<file path="config.mk">
export PLATFORM = ihp-sg13g2
export DESIGN_NAME = md_unit_flat
export DESIGN_NICKNAME = d
export VERILOG_FILES = /design/src/rtl/md_unit_if.sv /design/src/rtl/md_unit.sv /design/src/flat_wrapper.sv
export SDC_FILE = /design/constraint.sdc
export NUM_CORES = 1
export LEC_CHECK = 0
export BUFFER_PORTS_ARGS = -buffer_cell sg13g2_buf_2
export CELL_PAD_IN_SITES_DETAIL_PLACEMENT = 2
export CELL_PAD_IN_SITES_GLOBAL_PLACEMENT = 2
export CORE_MARGIN = 24
export CORE_UTILIZATION = 39
export CTS_CLUSTER_DIAMETER = 200
export DETAILED_ROUTE_END_ITERATION = 8
export PLACE_DENSITY_LB_ADDON = 0.08
export REMOVE_ABC_BUFFERS = 1
export SYNTH_ARGS = -nofsm -noshare
export SYNTH_HDL_FRONTEND = slang
export SYNTH_SLANG_ARGS = --single-unit
export TNS_END_PERCENT = 100
</file>
<file path="constraint.sdc">
create_clock -name clk -period 3.7 [get_ports clk]
set_clock_uncertainty 0.2 [all_clocks]
set_input_delay 0.185 -clock clk [delete_from_list [all_inputs] [get_ports clk]]
set_output_delay 0.185 -clock clk [all_outputs]
set_load 0.05 [all_outputs]
</file>
<file path="src/rtl/md_unit_if.sv">
// Handshake and write-back bundle between the register bank and the
// iterative multiply/divide unit.
interface md_unit_if #(
   parameter int W = 32
);
   logic         start;
   logic [1:0]   op;
   logic [W-1:0] A;
   logic [W-1:0] B;
   logic         busy;
   logic         done;
   logic [W-1:0] result;
   logic [1:0]   EW;
   logic         DF;

   modport master (
      output start, op, A, B,
      input  busy, done, result, EW, DF
   );

   modport slave (
      input  start, op, A, B,
      output busy, done, result, EW, DF
   );
endinterface

</file>
<file path="src/rtl/md_unit.sv">
// Iterative unsigned MUL/MULH/DIVU/REMU: radix-2 shift-add multiply and
// restoring divide, one bit per cycle, single-cycle registered write-back.
module md_unit #(
   parameter int W = 32
) (
   input logic clk,
   input logic rst,
   md_unit_if.slave bus
);
   localparam logic [1:0] IDLE = 2'd0;
   localparam logic [1:0] RUN  = 2'd1;
   localparam logic [1:0] DONE = 2'd2;

   logic [1:0]     state_q, state_d;
   logic [5:0]     cnt_q, cnt_d;
   logic [1:0]     op_q, op_d;
   logic [W-1:0]   opnd_q, opnd_d;
   logic [2*W-1:0] acc_q, acc_d;
   logic [W-1:0]   res_q, res_d;
   logic [1:0]     ew_q, ew_d;
   logic           df_q, df_d;
   logic           done_q, done_d;

   logic [W:0]     msum;
   logic [W+1:0]   diff;
   logic [2*W-1:0] step;

   // acc holds {hi, lo}: hi = partial product / remainder,
   // lo = multiplier / dividend shifting out as quotient shifts in
   always_comb begin
      msum = {1'b0, acc_q[2*W-1:W]}
           + (acc_q[0] ? {1'b0, opnd_q} : {(W+1){1'b0}});
      diff = {1'b0, acc_q[2*W-1:W-1]} - {2'b00, opnd_q};
      if (op_q[1]) begin
         if (diff[W+1])
            step = {acc_q[2*W-2:0], 1'b0};
         else
            step = {diff[W-1:0], acc_q[W-2:0], 1'b1};
      end else begin
         step = {msum, acc_q[W-1:1]};
      end
   end

   always_comb begin
      state_d = state_q;
      cnt_d   = cnt_q;
      op_d    = op_q;
      opnd_d  = opnd_q;
      acc_d   = acc_q;
      res_d   = res_q;
      ew_d    = 2'b00;
      df_d    = 1'b0;
      done_d  = 1'b0;
      case (state_q)
         IDLE: begin
            if (bus.start) begin
               op_d   = bus.op;
               cnt_d  = 6'd0;
               opnd_d = bus.op[1] ? bus.B : bus.A;
               acc_d  = {{W{1'b0}}, (bus.op[1] ? bus.A : bus.B)};
               if (bus.op[1] && (bus.B == '0)) begin
                  state_d = DONE;
                  res_d   = '1;
                  ew_d    = 2'b01;
                  df_d    = 1'b1;
                  done_d  = 1'b1;
               end else begin
                  state_d = RUN;
               end
            end
         end
         RUN: begin
            acc_d = step;
            cnt_d = cnt_q + 6'd1;
            if (cnt_q == 6'(W - 1)) begin
               state_d = DONE;
               res_d   = op_q[0] ? step[2*W-1:W] : step[W-1:0];
               ew_d    = 2'b11;
               done_d  = 1'b1;
            end
         end
         DONE:    state_d = IDLE;
         default: state_d = IDLE;
      endcase
   end

   always_ff @(posedge clk or posedge rst) begin
      if (rst) begin
         state_q <= IDLE;
         cnt_q   <= '0;
         op_q    <= '0;
         opnd_q  <= '0;
         acc_q   <= '0;
         res_q   <= '0;
         ew_q    <= 2'b00;
         df_q    <= 1'b0;
         done_q  <= 1'b0;
      end else begin
         state_q <= state_d;
         cnt_q   <= cnt_d;
         op_q    <= op_d;
         opnd_q  <= opnd_d;
         acc_q   <= acc_d;
         res_q   <= res_d;
         ew_q    <= ew_d;
         df_q    <= df_d;
         done_q  <= done_d;
      end
   end

   assign bus.busy   = (state_q != IDLE);
   assign bus.done   = done_q;
   assign bus.result = res_q;
   assign bus.EW     = ew_q;
   assign bus.DF     = df_q;
endmodule

</file>
<file path="src/flat_wrapper.sv">
// flat-port wrapper written by rule: the top's interface ports become plain ports
module md_unit_flat 
#(
   parameter int W = 32
)
  (clk, rst, bus_start, bus_op, bus_A, bus_B, bus_busy, bus_done, bus_result, bus_EW, bus_DF);
  md_unit_if #(.W(W)) bus_i ();
  input logic clk;
  input logic rst;
  input wire logic [$bits(bus_i.start)-1:0] bus_start;
  input wire logic [$bits(bus_i.op)-1:0] bus_op;
  input wire logic [$bits(bus_i.A)-1:0] bus_A;
  input wire logic [$bits(bus_i.B)-1:0] bus_B;
  output wire logic [$bits(bus_i.busy)-1:0] bus_busy;
  output wire logic [$bits(bus_i.done)-1:0] bus_done;
  output wire logic [$bits(bus_i.result)-1:0] bus_result;
  output wire logic [$bits(bus_i.EW)-1:0] bus_EW;
  output wire logic [$bits(bus_i.DF)-1:0] bus_DF;
  assign bus_i.start = bus_start;
  assign bus_i.op = bus_op;
  assign bus_i.A = bus_A;
  assign bus_i.B = bus_B;
  assign bus_busy = bus_i.busy;
  assign bus_done = bus_i.done;
  assign bus_result = bus_i.result;
  assign bus_EW = bus_i.EW;
  assign bus_DF = bus_i.DF;
  md_unit #(.W(W)) u_core (.clk(clk), .rst(rst), .bus(bus_i));
endmodule
</file>
==> results.sh, run 1 <==
export IMPL_min_path_type="in -> reg"
export IMPL_die_h_um=293
export IMPL_globalplace_congestion=0.550
export IMPL_setup_worst_path_class="reg -> reg"
export IMPL_min_from="bus_B[14]"
export IMPL_ys_types=35
export IMPL_yosysTopAreaCell="dfrbpq_1"
export IMPL_metal2_length_um=42200
export IMPL_maxSlewHeadroom_pct=65.9
export IMPL_yosys_warnings=1
export IMPL_cpMostUsedCell="a221oi_1"
export IMPL_fin_ws_ns=0.279
export IMPL_ys_seq_elements=141
export IMPL_grt_pass1_wl_um=120000
export IMPL_yosys_top_cells_count="o21ai_1 (212), nand2_1 (182), a21oi_1 (155), buf_1 (155), dfrbpq_1 (141)"
export IMPL_std_cell_rows=64
export IMPL_required_ns=3.74
export IMPL_yosysSeqAreaShare_pct=29.4
export IMPL_wl_metal3_um=36700
export IMPL_worst_ir_drop_vdd_v=0.0135
export IMPL_synth_most_common_cell="o21ai_1"
export IMPL_r2r_start="u_core.acc_q[35]"
export IMPL_fin_util_pct=45.5
export IMPL_clk_pin_slew_ns=0.03
export IMPL_port_buffer_count=105
export IMPL_path_cells="buf_1, nor2b_1, a221oi_1, a22oi_1, a221oi_1, buf_2, o21ai_1, a22oi_1, a221oi_1, nor4_2, buf_1, buf_1, nor3_1, xnor2_1, a221oi_1, a21oi_1"
export IMPL_ant_nets=0
export IMPL_syn_area_per_cell_sq_um=12.9
export IMPL_area_growth_pct=15.0
export IMPL_p_leak_nw=2120
export IMPL_die_area_sq_um=86000
export IMPL_core_area_sq_um=59300
export IMPL_post_route_drc_count=0
export IMPL_cts_path_max_buffers=3
export IMPL_detailroute_via_count=14300
export IMPL_drive_gt1_share_pct=8.42
export IMPL_numCtsBuffers=49
export IMPL_fmax_mhz=292
export IMPL_cp_end_kind="flop"
export IMPL_layout_nets=2124
export IMPL_critPathLaunchType="flop"
export IMPL_drv_fanout=1
export IMPL_routedWlPerCell_um=39.3
export IMPL_h_tree_depth=5
export IMPL_status="finished with violations"
export IMPL_pin_count=106
export IMPL_antenna_found_initial=0
export IMPL_reg2reg_depth=16
export IMPL_min_to="u_core.opnd_q[14]"
export IMPL_crit_arrival_ns=3.47
export IMPL_grt_overflow_total=0
export IMPL_path_buf_inv=4
export IMPL_metal4_length_um=2340
export IMPL_max_cap_viol_count=0
export IMPL_routed_via_density=6.92
export IMPL_worstMarginPinSlew_ns=0.855
export IMPL_min_period_ns=3.42
export IMPL_root_buffer="buf_8"
export IMPL_synth_ff_type="dfrbpq_1"
export IMPL_dp_hpwl_um=63400
export IMPL_fillCellCount=4060
export IMPL_rsz0062_at_grt="false"
export IMPL_tns_ns=0
export IMPL_wl_um=81300
export IMPL_grt_pass1_vias=15300
export IMPL_cts_num_sinks=141
export IMPL_crit_slowest_cell="a221oi_1"
export IMPL_initial_utilization_pct=39.6
export IMPL_whs_path_depth=4
export IMPL_dr_pass1_iters=5
export IMPL_yosysTopAreaCellShare_pct=29.4
export IMPL_period_share_pct=92.5
export IMPL_synthCells=1826
export IMPL_top_layer="Metal5"
export IMPL_finalHoldViolCount=0
export IMPL_setup_violations=0
export IMPL_crit_family="compound AO/OA/AOI/OAI gates"
export IMPL_dp_slack_ns=0.227
export IMPL_tritoncts="built"
export IMPL_diodes=0
export IMPL_maxSlewViolCount=0
export IMPL_netlist_top_cells_area="dfrbpq_1 (29%), o21ai_1 (8.2%), a21oi_1 (6.0%), xnor2_1 (5.8%), mux2_1 (5.8%)"
export IMPL_clk_latency_ns=0.38
export IMPL_power_density_nw_per_um2=328
export IMPL_die_w_um=293
export IMPL_rr_endpoint="u_core.bus.result[9]"
export IMPL_cp_max_fo=8
export IMPL_first_iter_violations=946
export IMPL_grt_start_max_net_pins=17
export IMPL_tap_cells=0
export IMPL_track_usage_pct=12.3
export IMPL_crit_path_start="u_core.acc_q[35]"
export IMPL_violations="max-fanout violations"
export IMPL_netlist_area_sq_um=23500
export IMPL_max_stage_delay_ns=0.35
export IMPL_rrSetupSlack_ns=0.28
## layer usage
metal | vias to the layer above | track usage [%]
Metal3 | 292 | 19.8
Metal2 | 7092 | 30.0
Metal1 | 6894 | -
Metal5 | - | 0
Metal4 | 16 | 0.390
## sequential cells by signal (all words and copies together) (netlist names)
name               count
u_core.acc_q          64
u_core.bus.result     32
u_core.opnd_q         32
u_core.cnt_q           6
u_core.bus.EW          2
u_core.op_q            2
u_core.state_q         2
u_core.bus.DF          1
## cell usage in the layout (no fill, tap or decap), types with 5 or more instances in the layout
cell,n
nor2b_1,33
nand4_1,14
and4_1,5
buf_8,33
nor3_1,52
and3_1,13
buf_2,108
nand3_1,53
o21ai_1,212
nand2_1,182
a22oi_1,88
buf_1,197
a221oi_1,51
and2_1,41
nand3b_1,16
a21oi_1,155
dfrbpq_1,141
or2_1,19
xnor2_1,94
nor2_1,120
nand2b_1,50
or3_1,8
inv_1,106
buf_16,16
a21o_1,30
mux2_1,75
or4_1,7
dlygate4sd3_1,92
nor3_2,6
nor4_1,23
xor2_1,15
## worst max path at each step
stage	end	slack (ns)	cells after the start
3_5_place_dp	u_core.bus.result[14]	0.23	14
2_1_floorplan	u_core.bus.result[26]	0.42	12
6_report	u_core.bus.result[9]	0.28	16
4_1_cts	u_core.bus.result[9]	0.14	14
5_1_grt	u_core.bus.result[30]	0.04	15
3_3_place_gp	u_core.bus.result[15]	0.36	14
## cell families (layout without fill, tap and decap cells)
family	after synthesis	in the layout	share of synthesized area, %
AND/OR/NAND/NOR	648	648	24.3
buffers and inverters	315	555	10.6
flip-flops	141	141	29.4
AO/OA/AOI/OAI	538	538	23.2
XOR/XNOR	109	109	6.74
multiplexers	75	75	5.80
## where the power goes
group	switching [mW]	internal, mW
registers	0.281	2.48
logic	2.59	1.59
clock network	0.613	1.29
total	3.49	5.36
## what timing repair did
action	4_1_cts	5_1_grt
hold buffers	92	0
gates resized for setup	0	0
setup endpoints to repair	0	19
hold endpoints to repair	60	0
setup buffers	0	3
## final cells by class
type,instances,area (sq um),area share (%)
Sequential cell,141,6910,25.6
Inverter,96,528,1.96
Multi-Input combinational cell,1370,14100,52.1
Clock buffer,49,1500,5.57
Clock inverter,13,70.8,0.262
Timing Repair Buffer,397,3910,14.5
## worst register-to-register path, stage by stage (launching register included)
cell,delay [ns]
dfrbpq_1,0.18
buf_1,0.18
nor2b_1,0.19
a221oi_1,0.07
a22oi_1,0.23
a221oi_1,0.15
buf_2,0.13
o21ai_1,0.21
a22oi_1,0.28
a221oi_1,0.35
nor4_2,0.14
buf_1,0.18
buf_1,0.22
nor3_1,0.21
xnor2_1,0.18
a221oi_1,0.11
a21oi_1,0.10
## through the flow
| stage | area (sq um) | hold slack (ns) | std cells | total power [mW] |
|---|---|---|---|---|
| floorplan | 21500 | 0.0700 | 1607 | 5.46 |
| global placement | 23900 | 0.0741 | 1909 | 6.62 |
| detailed placement | 23900 | 0.0746 | 1909 | 6.73 |
| CTS | 27000 | 0.00187 | 2063 | 8.73 |
| global route | 27000 | 0.0333 | 2066 | 9.35 |
| finish | 27000 | 0.0167 | 2066 | 8.85 |
(Power assumes the default switching activity.)
==> inputs of run 2 (changes only) <==
--- a/config.mk
+++ b/config.mk
@@ -12,7 +12,7 @@
 export CORE_UTILIZATION = 39
 export CTS_CLUSTER_DIAMETER = 200
 export DETAILED_ROUTE_END_ITERATION = 8
-export PLACE_DENSITY_LB_ADDON = 0.08
+export PLACE_DENSITY = 0.93
 export REMOVE_ABC_BUFFERS = 1
 export SYNTH_ARGS = -nofsm -noshare
 export SYNTH_HDL_FRONTEND = slang
==> run 2 against run 1 <==
- the run still ends with max-fanout violations unresolved
- sequential power is 3% higher
- clock-buffer cell count stayed put
- total power is 11% higher
==> results.sh, run 2 (same netlist as run 1, synthesis figures left out) <==
export IMPL_status="finished with violations"
export IMPL_violations="max-fanout violations"
export IMPL_critPathLaunchType="flop"
export IMPL_initial_utilization_pct=39.6
export IMPL_drv_fanout=1
export IMPL_place_area_sq_um=23900
export IMPL_tap_cells=0
export IMPL_layout_nets=2120
export IMPL_min_path_type="in -> reg"
export IMPL_worst_ir_drop_vdd_v=0.0118
export IMPL_ant_nets=0
export IMPL_final_cell_mix="o21ai_1 (212), buf_1 (198), nand2_1 (181)"
export IMPL_core_area_sq_um=59300
export IMPL_fmax_mhz=271
export IMPL_path_cells="buf_1, nor2b_1, a221oi_1, a22oi_1, a221oi_1, o21ai_1, a22oi_1, buf_1, a221oi_1, buf_2, nor4_2, buf_2, buf_2, nor3_1, xnor2_1, a21oi_1, o21ai_1"
export IMPL_period_share_pct=99.8
export IMPL_routedWlPerCell_um=54.0
export IMPL_std_cell_rows=64
export IMPL_layout_commonest_cell="o21ai_1"
export IMPL_die_w_um=293
export IMPL_min_period_ns=3.69
export IMPL_setup_violations=0
export IMPL_drive_gt1_share_pct=8.58
export IMPL_power_density_nw_per_um2=365
export IMPL_die_h_um=293
export IMPL_grt_pass1_wl_um=155000
export IMPL_globalplace_congestion=0.549
export IMPL_numCtsBuffers=49
export IMPL_grt_start_max_net_pins=17
export IMPL_max_cap_viol_count=0
export IMPL_maxSlewHeadroom_pct=68.1
export IMPL_first_iter_violations=2463
export IMPL_finalHoldViolCount=0
export IMPL_cp_max_fo=8
export IMPL_root_buffer="buf_8"
export IMPL_dr_pass1_iters=5
export IMPL_p_leak_nw=2160
export IMPL_die_area_sq_um=86000
export IMPL_regMostFlops="u_core.acc_q"
export IMPL_antenna_found_initial=0
export IMPL_port_buffer_count=105
export IMPL_maxSlewViolCount=0
export IMPL_area_growth_pct=14.7
export IMPL_h_tree_depth=5
export IMPL_tns_ns=0
export IMPL_ff_latch_area_sq_um=6910
export IMPL_grt_overflow_total=0
export IMPL_multiInputGateArea_sq_um=14100
export IMPL_track_usage_pct=16.4
export IMPL_crit_slowest_cell="a221oi_1"
export IMPL_pin_count=106
export IMPL_setup_worst_path_class="reg -> reg"
export IMPL_routed_via_density=8.65
export IMPL_cp_end_kind="flop"
export IMPL_tritoncts="built"
export IMPL_cts_path_max_buffers=3
export IMPL_post_route_drc_count=0
export IMPL_detailroute_via_count=17800
export IMPL_required_ns=3.71
export IMPL_stdcell_area_sq_um=26900
export IMPL_wl_um=111000
export IMPL_worstMarginPinSlew_ns=0.800
export IMPL_largest_register_ffs=64
export IMPL_clk_pin_slew_ns=0.03
export IMPL_fillCellCount=3943
export IMPL_max_stage_delay_ns=0.31
export IMPL_grt_pass1_vias=16900
export IMPL_crit_arrival_ns=3.71
export IMPL_dp_hpwl_um=65200
export IMPL_cts_num_sinks=141
export IMPL_diodes=0
export IMPL_clk_latency_ns=0.39
[run 2: power breakdown]
| group | total (mW) | internal [mW] | switching (mW) |
|---|---|---|---|
| Combinational | 4.96 | 1.61 | 3.35 |
| Clock | 2.03 | 1.30 | 0.729 |
| Sequential | 2.85 | 2.48 | 0.369 |
[run 2: critical path, delay by kind of cell (launching register included)]
kind / cells / cell delay (ns)
AOI/OAI and AO/OA: 8 / 1.55
buffers and inverters: 5 / 0.86
and+or+nand+nor: 3 / 0.55
DFF: 1 / 0.20
xor gates and xnor gates: 1 / 0.13
[run 2: metrics by stage]
| stage | setup slack (ns) | util [%] | power, mW | hold WS (ns) | cells |
|---|---|---|---|---|---|
| floorplan | 0.424 | - | 5.46 | 0.0700 | 1607 |
| global placement | 0.565 | 40.2 | 6.54 | 0.0829 | 1905 |
| detailed placement | 0.322 | 40.2 | 6.83 | 0.0918 | 1905 |
| CTS | 0.145 | 45.2 | 9.14 | 0.000752 | 2052 |
| global route | -0.0812 | 45.3 | 10.1 | 0.0456 | 2062 |
| finish | 0.00606 | 45.3 | 9.84 | 0.0151 | 2062 |
[run 2: path summary, 6_finish.rpt]
path,end,slack [ns],depth (start not counted),startpoint
min,u_core.acc_q[14],0.02,4,bus_B[14]
max,u_core.acc_q[46],0.006,17,u_core.acc_q[35]
min reg2reg,u_core.acc_q[14],0.13,2,u_core.acc_q[14]
min in group asynchronous,u_core.op_q[0],0.42,3,rst
max reg2reg,u_core.acc_q[46],0.006,17,u_core.acc_q[35]
max in group asynchronous,u_core.opnd_q[24],1.79,6,rst
[run 2: timing repair]
item                                   in CTS  in global routing
setup buffers                               0                 10
endpoints found under the hold margin      56                  0
setup endpoints to repair                   0                 53
hold buffers                               85                  0
gates resized for setup                     0                  1
[run 2: layout make-up]
type / instances / share of cell area, %
timing repair buffer: 393 / 14.2
inverter: 96 / 1.96
clock buffer: 49 / 5.59
clock inverter: 13 / 0.263
sequential: 141 / 25.7
multi-input combinational: 1370 / 52.3
[run 2: per-layer routing]
layer	GRT usage, %	wire (um)	part of all wire (%)
Metal4	4.66	18500	17
Metal3	21.6	41800	38
Metal5	0	505	0.45
Metal2	41.9	50600	45
==> inputs of run 3 (changes only) <==
--- a/config.mk
+++ b/config.mk
@@ -8,12 +8,12 @@
 export BUFFER_PORTS_ARGS = -buffer_cell sg13g2_buf_2
 export CELL_PAD_IN_SITES_DETAIL_PLACEMENT = 2
 export CELL_PAD_IN_SITES_GLOBAL_PLACEMENT = 2
-export CORE_MARGIN = 24
 export CORE_UTILIZATION = 39
 export CTS_CLUSTER_DIAMETER = 200
 export DETAILED_ROUTE_END_ITERATION = 8
 export PLACE_DENSITY = 0.93
 export REMOVE_ABC_BUFFERS = 1
+export SETUP_SLACK_MARGIN = 0.02
 export SYNTH_ARGS = -nofsm -noshare
 export SYNTH_HDL_FRONTEND = slang
 export SYNTH_SLANG_ARGS = --single-unit
==> constraint.sdc (replaced) <==
create_clock -name clk -period 3.7 [get_ports clk]
set_clock_uncertainty 0.2 [all_clocks]
set_input_delay 0.555 -clock clk [delete_from_list [all_inputs] [get_ports clk]]
set_output_delay 0.555 -clock clk [all_outputs]
set_load 0.05 [all_outputs]
==> run 3 against run 2 <==
- the flow still finishes with violations (max-fanout violations)
- maximum frequency is 5.1% higher
- core utilization is 2.2 points lower
- via count is 9.2% lower
- design area is 5.1% lower
- non-clock buffer count is 83 lower
- first-iteration DRC count is 22% lower
- largest cell class unchanged
- highest routed layer unchanged
==> results.sh, run 3 (same netlist as run 1, synthesis figures left out) <==
export IMPL_ff_latch_area_sq_um=6910
export IMPL_max_cap_viol_count=0
export IMPL_period_share_pct=95.0
export IMPL_post_route_drc_count=0
export IMPL_crit_arrival_ns=3.55
export IMPL_drive_gt1_share_pct=8.84
export IMPL_initial_utilization_pct=39.6
export IMPL_multiInputGateArea_sq_um=14100
export IMPL_rsz0062_at_grt="false"
export IMPL_maxSlewHeadroom_pct=69.7
export IMPL_tritoncts="built"
export IMPL_cts_path_max_buffers=3
export IMPL_cp_endpoint="u_core.bus.result[4]"
export IMPL_routed_via_density=8.18
export IMPL_first_iter_violations=1910
export IMPL_grt_start_max_net_pins=17
export IMPL_std_cell_rows=64
export IMPL_die_area_sq_um=78600
export IMPL_critPathLaunchType="flop"
export IMPL_grt_overflow_total=0
export IMPL_routedWlPerCell_um=47.4
export IMPL_layout_nets=2037
export IMPL_h_tree_depth=5
export IMPL_crit_path_start="u_core.acc_q[34]"
export IMPL_regMostFlops="u_core.acc_q"
export IMPL_finalHoldViolCount=0
export IMPL_fillCellCount=4067
export IMPL_die_w_um=280
export IMPL_globalplace_congestion=0.571
export IMPL_power_density_nw_per_um2=364
export IMPL_status="finished with violations"
export IMPL_worst_ir_drop_vdd_v=0.00604
export IMPL_r2r_start="u_core.acc_q[34]"
export IMPL_setup_worst_path_class="reg -> reg"
export IMPL_tns_ns=0
export IMPL_grt_pass1_vias=15600
export IMPL_cts_num_sinks=141
export IMPL_wl_um=93900
export IMPL_antenna_found_initial=0
export IMPL_reg2reg_depth=15
export IMPL_largest_register_ffs=64
export IMPL_cp_end_kind="flop"
export IMPL_layout_commonest_cell="o21ai_1"
export IMPL_detailroute_via_count=16200
export IMPL_dp_hpwl_um=64500
export IMPL_drv_fanout=1
export IMPL_p_leak_nw=2200
export IMPL_rrSetupSlack_ns=0.19
export IMPL_die_h_um=280
export IMPL_root_buffer="buf_8"
export IMPL_grt_pass1_wl_um=135000
export IMPL_cp_max_fo=6
export IMPL_min_period_ns=3.51
export IMPL_tap_cells=0
export IMPL_fmax_mhz=285
export IMPL_ant_nets=0
export IMPL_port_buffer_count=105
export IMPL_pin_count=106
export IMPL_dr_pass1_iters=5
export IMPL_clk_pin_slew_ns=0.03
export IMPL_whs_path_depth=2
export IMPL_min_path_type="reg -> reg"
export IMPL_rr_endpoint="u_core.bus.result[4]"
export IMPL_numCtsBuffers=49
export IMPL_track_usage_pct=15.4
export IMPL_diodes=0
export IMPL_core_area_sq_um=59200
export IMPL_setup_violations=0
export IMPL_final_cell_mix="o21ai_1 (212), buf_1 (202), nand2_1 (181)"
export IMPL_worstMarginPinSlew_ns=0.761
export IMPL_required_ns=3.73
export IMPL_violations="max-fanout violations"
export IMPL_area_growth_pct=8.79
export IMPL_maxSlewViolCount=0
export IMPL_clk_latency_ns=0.40
export IMPL_power_mw=9.30
## run 3: stage by stage
step           utilization [%]  instances  hold WS (ns)  area, sq um  setup WS (ns)
2_1_floorplan                -       1607        0.0700        21500          0.331
4_1_cts                   43.0       1971         0.104        25500         0.0869
3_3_place_gp              40.3       1909        0.0876        23900          0.608
6_report                  43.1       1979         0.103        25500          0.186
5_1_grt                   43.1       1979         0.110        25500         0.0511
3_5_place_dp              40.3       1909        0.0897        23900          0.382
## run 3: metal layers
| layer | wire length [um] | GRT usage (%) |
|---|---|---|
| Metal2 | 45200 | 40.0 |
| Metal3 | 36400 | 20.9 |
| Metal5 | 221 | 0 |
| Metal4 | 12000 | 2.99 |
## run 3: timing repair
| action | CTS | global route |
|---|---|---|
| hold buffers | 0 | 0 |
| setup endpoints to repair | 0 | 43 |
| setup buffers | 0 | 8 |
| gates resized for setup | 0 | 1 |
## run 3: cell type report
class,count,area share (%)
timing repair buffer,310,9.58
multi-input combinational,1370,55.1
clock buffer,49,5.89
sequential,141,27.1
clock inverter,13,0.277
inverter,96,2.07
## run 3: power by group
group / switching (mW) / total [mW] / internal, mW
clock network: 0.685 / 1.98 / 1.30
logic: 2.97 / 4.51 / 1.54
registers: 0.327 / 2.81 / 2.48
## run 3: critical path, stage by stage (launching register included)
cell	delay (ns)
dfrbpq_1	0.26
buf_1	0.18
a221oi_1	0.23
a22oi_1	0.25
a221oi_1	0.35
o21ai_1	0.22
a22oi_1	0.22
a221oi_1	0.24
nor4_2	0.24
buf_2	0.16
buf_1	0.08
buf_1	0.17
nor3_1	0.10
xnor2_1	0.12
mux2_1	0.16
a221oi_1	0.19
## run 3: how the worst min path moves through the flow
stage                     startpoint          endpoint
floorplan           u_core.acc_q[12]  u_core.acc_q[12]
global placement     u_core.cnt_q[0]   u_core.cnt_q[0]
detailed placement   u_core.acc_q[3]   u_core.acc_q[3]
CTS                 u_core.acc_q[24]  u_core.acc_q[24]
global route               bus_op[0]    u_core.op_q[0]
finish              u_core.acc_q[24]  u_core.acc_q[24]
